## src/rtl/w5300_pkg.sv

```systemverilog
// Shared types and elaboration-time helpers for the W5300 host-bus master.
package w5300_pkg;

  typedef enum logic [2:0] {
    StRstLow,
    StRstWait,
    StIdle,
    StSetup,
    StStrobe,
    StHold,
    StRecover
  } w5300_state_e;

  // 32-bit integer arithmetic; callers clamp a zero result.
  function automatic int unsigned ns_to_ticks(input int unsigned ns, input int unsigned mhz);
    return (ns * mhz) / 32'd1000;
  endfunction

  function automatic bit data_w_legal(input int unsigned w);
    return (w == 32'd8) || (w == 32'd16);
  endfunction

endpackage

```

## src/rtl/w5300_tick_timer.sv

```systemverilog
// Loadable down-counter that parks at zero; shared by the reset phases, STROBE and RECOVER.
module w5300_tick_timer #(
  parameter int unsigned Width    = 8,
  parameter int unsigned ResetVal = 0
) (
  input  logic             clk,
  input  logic             rst_n,
  input  logic             load_i,
  input  logic [Width-1:0] load_val_i,
  output logic [Width-1:0] value_o,
  output logic             expired_o
);

  logic [Width-1:0] value_d, value_q;

  always_comb begin
    value_d = value_q;
    if (load_i) begin
      value_d = load_val_i;
    end else if (value_q != '0) begin
      value_d = value_q - Width'(1);
    end
  end

  always_ff @(posedge clk or negedge rst_n) begin
    if (!rst_n) begin
      value_q <= Width'(ResetVal);
    end else begin
      value_q <= value_d;
    end
  end

  assign value_o   = value_q;
  assign expired_o = (value_q == '0);

endmodule

```

## src/rtl/w5300_bus_master.sv

```systemverilog
// W5300 host-bus master: hard-reset sequencing, then single/burst accesses with
// programmable strobe and recovery timing. All bus outputs are registered.
module w5300_bus_master
  import w5300_pkg::*;
#(
  parameter int unsigned CLK_FREQ_MHZ  = 100,
  parameter int unsigned DATA_W        = 16,
  parameter int unsigned ADDR_W        = 10,
  parameter int unsigned T_RST_LOW_NS  = 2000,
  parameter int unsigned T_RST_WAIT_NS = 50000,
  parameter int unsigned STROBE_CYC    = 7,
  parameter int unsigned RECOVERY_CYC  = 3,
  parameter int unsigned BURST_W       = 8
) (
  input  logic              clk,
  input  logic              rst_n,
  input  logic              sw_reset,
  input  logic              req,
  input  logic              req_we,
  input  logic [ADDR_W-1:0] req_addr,
  input  logic [BURST_W-1:0] req_cnt,
  input  logic [DATA_W-1:0] req_wdata,
  output logic              ready,
  output logic              wr_next,
  output logic              rd_valid,
  output logic [DATA_W-1:0] rd_data,
  output logic              done,
  output logic              hw_rst_n,
  output logic [ADDR_W-1:0] addr,
  output logic              cs_n,
  output logic              rd_n,
  output logic              we_n,
  output logic [DATA_W-1:0] data_o,
  output logic              data_oe,
  input  logic [DATA_W-1:0] data_i
);

  if (!data_w_legal(DATA_W)) begin : g_bad_data_w
    $error("w5300_bus_master: DATA_W must be 8 or 16");
  end

  localparam int unsigned RstLowRaw    = ns_to_ticks(T_RST_LOW_NS, CLK_FREQ_MHZ);
  localparam int unsigned RstWaitRaw   = ns_to_ticks(T_RST_WAIT_NS, CLK_FREQ_MHZ);
  localparam int unsigned RstLowTicks  = (RstLowRaw == 0) ? 1 : RstLowRaw;
  localparam int unsigned RstWaitTicks = (RstWaitRaw == 0) ? 1 : RstWaitRaw;
  localparam int unsigned RstMax  = (RstLowTicks > RstWaitTicks) ? RstLowTicks : RstWaitTicks;
  localparam int unsigned CycMax  = (STROBE_CYC > RECOVERY_CYC) ? STROBE_CYC : RECOVERY_CYC;
  localparam int unsigned TmrMax  = (RstMax > CycMax) ? RstMax : CycMax;
  localparam int unsigned TmrW    = (TmrMax < 2) ? 1 : $clog2(TmrMax);

  w5300_state_e state_d, state_q;
  logic               we_d, we_q;
  logic [ADDR_W-1:0]  addr_d, addr_q;
  logic [BURST_W-1:0] cnt_d, cnt_q;
  logic [DATA_W-1:0]  data_o_d, data_o_q;
  logic [DATA_W-1:0]  rd_data_d, rd_data_q;
  logic hw_rst_n_d, hw_rst_n_q, cs_n_d, cs_n_q, rd_n_d, rd_n_q, we_n_d, we_n_q;
  logic data_oe_d, data_oe_q, ready_d, ready_q, rd_valid_d, rd_valid_q;
  logic wr_next_d, wr_next_q, done_d, done_q;

  logic            tmr_load;
  logic [TmrW-1:0] tmr_load_val, tmr_value;
  logic            tmr_expired;
  logic            unused_tmr_value;

  assign unused_tmr_value = ^tmr_value;

  // Reset value lets the RST_LOW phase start counting straight out of rst_n.
  w5300_tick_timer #(
    .Width    (TmrW),
    .ResetVal (RstLowTicks - 1)
  ) u_timer (
    .clk        (clk),
    .rst_n      (rst_n),
    .load_i     (tmr_load),
    .load_val_i (tmr_load_val),
    .value_o    (tmr_value),
    .expired_o  (tmr_expired)
  );

  always_comb begin
    state_d      = state_q;
    we_d         = we_q;
    addr_d       = addr_q;
    cnt_d        = cnt_q;
    data_o_d     = data_o_q;
    rd_data_d    = rd_data_q;
    tmr_load     = 1'b0;
    tmr_load_val = '0;
    done_d       = 1'b0;
    case (state_q)
      StRstLow: begin
        if (tmr_expired) begin
          state_d      = StRstWait;
          tmr_load     = 1'b1;
          tmr_load_val = TmrW'(RstWaitTicks - 1);
        end
      end
      StRstWait: begin
        if (tmr_expired) state_d = StIdle;
      end
      StIdle: begin
        if (sw_reset) begin
          state_d      = StRstLow;
          tmr_load     = 1'b1;
          tmr_load_val = TmrW'(RstLowTicks - 1);
        end else if (req) begin
          state_d = StSetup;
          we_d    = req_we;
          addr_d  = req_addr;
          cnt_d   = (req_cnt == '0) ? BURST_W'(1) : req_cnt;
          if (req_we) data_o_d = req_wdata;
        end
      end
      StSetup: begin
        state_d      = StStrobe;
        tmr_load     = 1'b1;
        tmr_load_val = TmrW'(STROBE_CYC - 1);
      end
      StStrobe: begin
        if (tmr_expired) begin
          state_d = StHold;
          if (!we_q) rd_data_d = data_i;
        end
      end
      StHold: begin
        state_d      = StRecover;
        cnt_d        = cnt_q - BURST_W'(1);
        tmr_load     = 1'b1;
        tmr_load_val = TmrW'(RECOVERY_CYC - 1);
      end
      StRecover: begin
        if (tmr_expired) begin
          if (cnt_q != '0) begin
            state_d = StSetup;
            if (we_q) data_o_d = req_wdata;
          end else begin
            state_d = StIdle;
            done_d  = 1'b1;
          end
        end
      end
      default: state_d = StRstLow;
    endcase
  end

  // Outputs decoded from the next state so each flop lines up with state_q.
  always_comb begin
    hw_rst_n_d = (state_d != StRstLow);
    cs_n_d     = !(state_d inside {StSetup, StStrobe, StHold});
    rd_n_d     = !((state_d == StStrobe) && !we_d);
    we_n_d     = !((state_d == StStrobe) && we_d);
    data_oe_d  = we_d && (state_d inside {StSetup, StStrobe, StHold});
    ready_d    = (state_d == StIdle);
    rd_valid_d = (state_d == StHold) && !we_d;
    wr_next_d  = (state_d == StHold) && we_d && (cnt_q > BURST_W'(1));
  end

  always_ff @(posedge clk or negedge rst_n) begin
    if (!rst_n) begin
      state_q    <= StRstLow;
      we_q       <= 1'b0;
      addr_q     <= '0;
      cnt_q      <= '0;
      data_o_q   <= '0;
      rd_data_q  <= '0;
      hw_rst_n_q <= 1'b0;
      cs_n_q     <= 1'b1;
      rd_n_q     <= 1'b1;
      we_n_q     <= 1'b1;
      data_oe_q  <= 1'b0;
      ready_q    <= 1'b0;
      rd_valid_q <= 1'b0;
      wr_next_q  <= 1'b0;
      done_q     <= 1'b0;
    end else begin
      state_q    <= state_d;
      we_q       <= we_d;
      addr_q     <= addr_d;
      cnt_q      <= cnt_d;
      data_o_q   <= data_o_d;
      rd_data_q  <= rd_data_d;
      hw_rst_n_q <= hw_rst_n_d;
      cs_n_q     <= cs_n_d;
      rd_n_q     <= rd_n_d;
      we_n_q     <= we_n_d;
      data_oe_q  <= data_oe_d;
      ready_q    <= ready_d;
      rd_valid_q <= rd_valid_d;
      wr_next_q  <= wr_next_d;
      done_q     <= done_d;
    end
  end

  assign hw_rst_n = hw_rst_n_q;
  assign addr     = addr_q;
  assign cs_n     = cs_n_q;
  assign rd_n     = rd_n_q;
  assign we_n     = we_n_q;
  assign data_o   = data_o_q;
  assign data_oe  = data_oe_q;
  assign rd_data  = rd_data_q;
  assign ready    = ready_q;
  assign rd_valid = rd_valid_q;
  assign wr_next  = wr_next_q;
  assign done     = done_q;

endmodule

```

## config.mk

```make
export PLATFORM = asap7
export DESIGN_NAME = w5300_bus_master
export DESIGN_NICKNAME = d
export VERILOG_FILES = /design/src/rtl/w5300_pkg.sv /design/src/rtl/w5300_tick_timer.sv /design/src/rtl/w5300_bus_master.sv
export SDC_FILE = /design/constraint.sdc
export NUM_CORES = 1
export LEC_CHECK = 0
export ABC_CLOCK_PERIOD_IN_PS = 330
export BUFFER_PORTS_ARGS = -buffer_cell BUFx4_ASAP7_75t_R
export CAP_MARGIN = 20
export CORE_UTILIZATION = 55
export CORNER = BC
export CTS_CLUSTER_DIAMETER = 50
export DETAILED_ROUTE_END_ITERATION = 6
export PLACE_DENSITY = 0.84
export SYNTH_ARGS = -nofsm -noshare
export SYNTH_HDL_FRONTEND = slang
export SYNTH_HIERARCHICAL = 1
export SYNTH_MINIMUM_KEEP_SIZE = 0
export SYNTH_SLANG_ARGS = --single-unit
```

## constraint.sdc

```tcl
# times in ps, capacitances in fF
create_clock -name clk -period 330 [get_ports clk]
set_input_delay 16.5 -clock clk [delete_from_list [all_inputs] [get_ports clk]]
set_output_delay 16.5 -clock clk [all_outputs]
set_load 1 [all_outputs]
```

==> impl_metrics.py <==
metrics = {
    "final_layout": {
        "diodes": 0,
        "fin_nets": 707,
        "drive_above_1_share_pct": 43.1,
        "syn_to_final_growth_pct": 39.2,
        "fillCellCount": 408,
    },
    "timing": {
        "setup_ws_ps": 39.3,
        "setup_tns_ps": 0,
        "worstMarginPinSlew_ps": 142,
        "slew_headroom_pct": 55.5,
        "clock_skew_ps": 3.99,
        "finalCriticalPeriod_ps": 291,
        "hold_violations": 0,
        "report.final.slew_viol_count": 0,
        "fin_crit_sh_pct": 88.1,
        "rsz0062_at_grt": "false",
        "final-setup-viol-count": 0,
        "fmax_mhz": 3440,
    },
    "detailed_routing": {
        "first_iter_violations": 165,
        "wl_m3_um": 633,
        "wirelength_mm": 1.25,
        "via_per_inst": 6.29,
        "dr_wl_m4_um": 158,
        "drc": 0,
        "wl_m2_um": 414,
        "drtPass1Iterations": 3,
        "vias": 4594,
        "detail-route-antenna-nets": 0,
        "avgRoutedWirePerCell_um": 1.72,
    },
    "grt": {
        "grt_pass1_vias": 4357,
        "grt_overflow_total": 0,
        "grt.total_usage_pct": 10.8,
        "grt_pass1_wl_mm": 2.09,
        "grt_max_degree": 77,
    },
    "floorplanning": {
        "start_util_pct": 56.2,
        "io_pins": 106,
        "dieWidth_um": 12.1,
        "rows": 37,
        "die_y_um": 12.1,
        "core_area_um2": 100,
        "die_area_um2": 147,
    },
    "hold_path": {
        "min_path_type": "in -> async",
    },
    "cts": {
        "cts_root_buf": "BUFx2",
        "postCtsSetupBuffers": 0,
        "clock_latency_ps": 47,
        "cts_tree": "done",
        "path_clk_slew_ps": 28,
        "cts_buffer_depth": 2,
        "ctsResizeCount": 0,
        "numCtsBuffers": 9,
        "cts.sink_count": 76,
        "htree_levels": 3,
        "hold_buffers": 86,
    },
    "worst_setup_path": {
        "critical_path.top_delay_family": "simple AND/OR/NAND/NOR gates",
        "crit_chain": "AND4x2 -> AND4x1 -> AND3x1 -> OA21x2 -> OR2x2 -> INVx2 -> OA211x2 -> AOI21x1",
        "cp_slowest_stage_delay_ps": 58,
        "required_ps": 363,
        "reg2reg_setup_slack_ps": 39,
        "r2r_start": "u_timer/value_o[5]$_DFFE_PN0P_",
        "reg2regPathDepth": 8,
        "r2r_end": "u_timer/value_o[9]$_DFFE_PN0P_",
        "worstSetupEndpointType": "flip-flop",
        "worst-path-buf-inv": 1,
        "crit_arrival_ps": 324,
        "cpMaxStageDelayCell": "DFFASRHQNx1",
        "cp-start-kind": "flip-flop",
        "setup.worst_path.class": "reg -> reg",
        "cp_max_fo": 15,
    },
    "synthesis": {
        "synthCells": 388,
        "syn_avg_cell_area_um2": 0.145,
        "synthesis.area_um2": 56.4,
        "ys_warn_count": 33,
    },
    "placed_design": {
        "place.gp.congestion": 0.534,
        "dp_hpwl_um": 801,
        "dp_slack_ps": 46.8,
        "io_buffers": 105,
    },
    "power": {
        "p_per_area_nw_per_um2": 6420,
        "p_leak_uw": 0.0463,
        "vdd.ir_drop.worst_mv": 3.85,
    },
    "flow_run": {
        "max-cap-violations": 0,
    },
    "run_status": {
        "status": "finished, final reports clean",
    },
}
[sequential cells by signal, summed over array words and instances, names as in the netlist]
register,flops
we_n,1
cnt_q,8
rd_n,1
rd_valid,1
cs_n,1
hw_rst_n,1
state_q,3
addr,10
data_o,16
u_timer/value_o,13
wr_next,1
data_oe,1
done,1
we_q,1
rd_data,16
ready,1
[report_power, final]
part	leakage, uW	switching (uW)	internal, uW	total, uW
combinational	0.0367	27.0	37.5	64.5
sequential	0.00848	0.227	229	229
clock	0.00109	121	89.3	211
[routing by layer]
layer | vias up | global-route usage [%] | share of wire, %
M1 | 1707 | - | -
M5 | 0 | 3.31 | 3.7
M6 | 0 | 0 | 0
M4 | 60 | 2.58 | 13
M7 | - | 0 | 0
M3 | 374 | 22.1 | 50
M2 | 2453 | 24.8 | 33
[how the worst max path moves through the flow]
stage	from	to	cells past startpoint
final	u_timer/value_o[5]$_DFFE_PN0P_	u_timer/value_o[9]$_DFFE_PN0P_	8
after global routing	u_timer/value_o[5]$_DFFE_PN0P_	u_timer/value_o[9]$_DFFE_PN0P_	8
after CTS	u_timer/value_o[5]$_DFFE_PN0P_	u_timer/value_o[9]$_DFFE_PN0P_	8
after detailed placement	u_timer/value_o[5]$_DFFE_PN0P_	u_timer/value_o[9]$_DFFE_PN0P_	8
after global placement	u_timer/value_o[5]$_DFFE_PN0P_	u_timer/value_o[9]$_DFFE_PN0P_	8
after floorplan	u_timer/value_o[5]$_DFFE_PN0P_	u_timer/value_o[9]$_DFFE_PN0P_	9
[worst register-to-register path: cells and delay by family (launching register included)]
family / cells / stage delay, ps
buffers and inverters: 1 / 24
AO/OA/AOI/OAI: 3 / 68
flip-flops: 1 / 58
AND/OR/NAND/NOR: 4 / 128
[layout by cell type, fill, tap and decap left out, types with 9 or more instances in the layout]
master / n
BUFx2: 97
DFFASRHQNx1: 76
AND3x1: 9
BUFx4: 105
NOR2x1: 37
TIEHIx1: 76
AND2x2: 16
OA21x2: 18
INVx1: 74
AO21x1: 42
NAND2x1: 9
[area by class of cell]
| class | instances | area (um2) | area share, % |
|---|---|---|---|
| clock buffers | 12 | 1.24 | 1.58 |
| clock inverters | 3 | 0.233 | 0.297 |
| inverters | 76 | 3.38 | 4.31 |
| multi-input cells | 212 | 21.7 | 27.7 |
| flip-flops and latches | 76 | 28.8 | 36.7 |
| well taps | 74 | 2.16 | 2.75 |
| tie cells | 81 | 3.54 | 4.51 |
| repair buffers | 196 | 17.4 | 22.2 |
[metrics by stage]
stage / cell area [um2] / std cells / util (%) / power, uW / hold WS [ps]
6_report: 78.5 / 730 / 78.2 / 504 / 1.27
2_1_floorplan: 59.8 / 466 / - / 246 / -9.29
4_1_cts: 78.3 / 728 / 78.1 / 504 / 0.0927
3_3_place_gp: 70.6 / 627 / 70.4 / 277 / 37.0
5_1_grt: 78.5 / 730 / 78.2 / 519 / 1.67
3_5_place_dp: 70.6 / 627 / 70.4 / 277 / 37.0
Note: power is estimated with default switching activity, not from simulation.
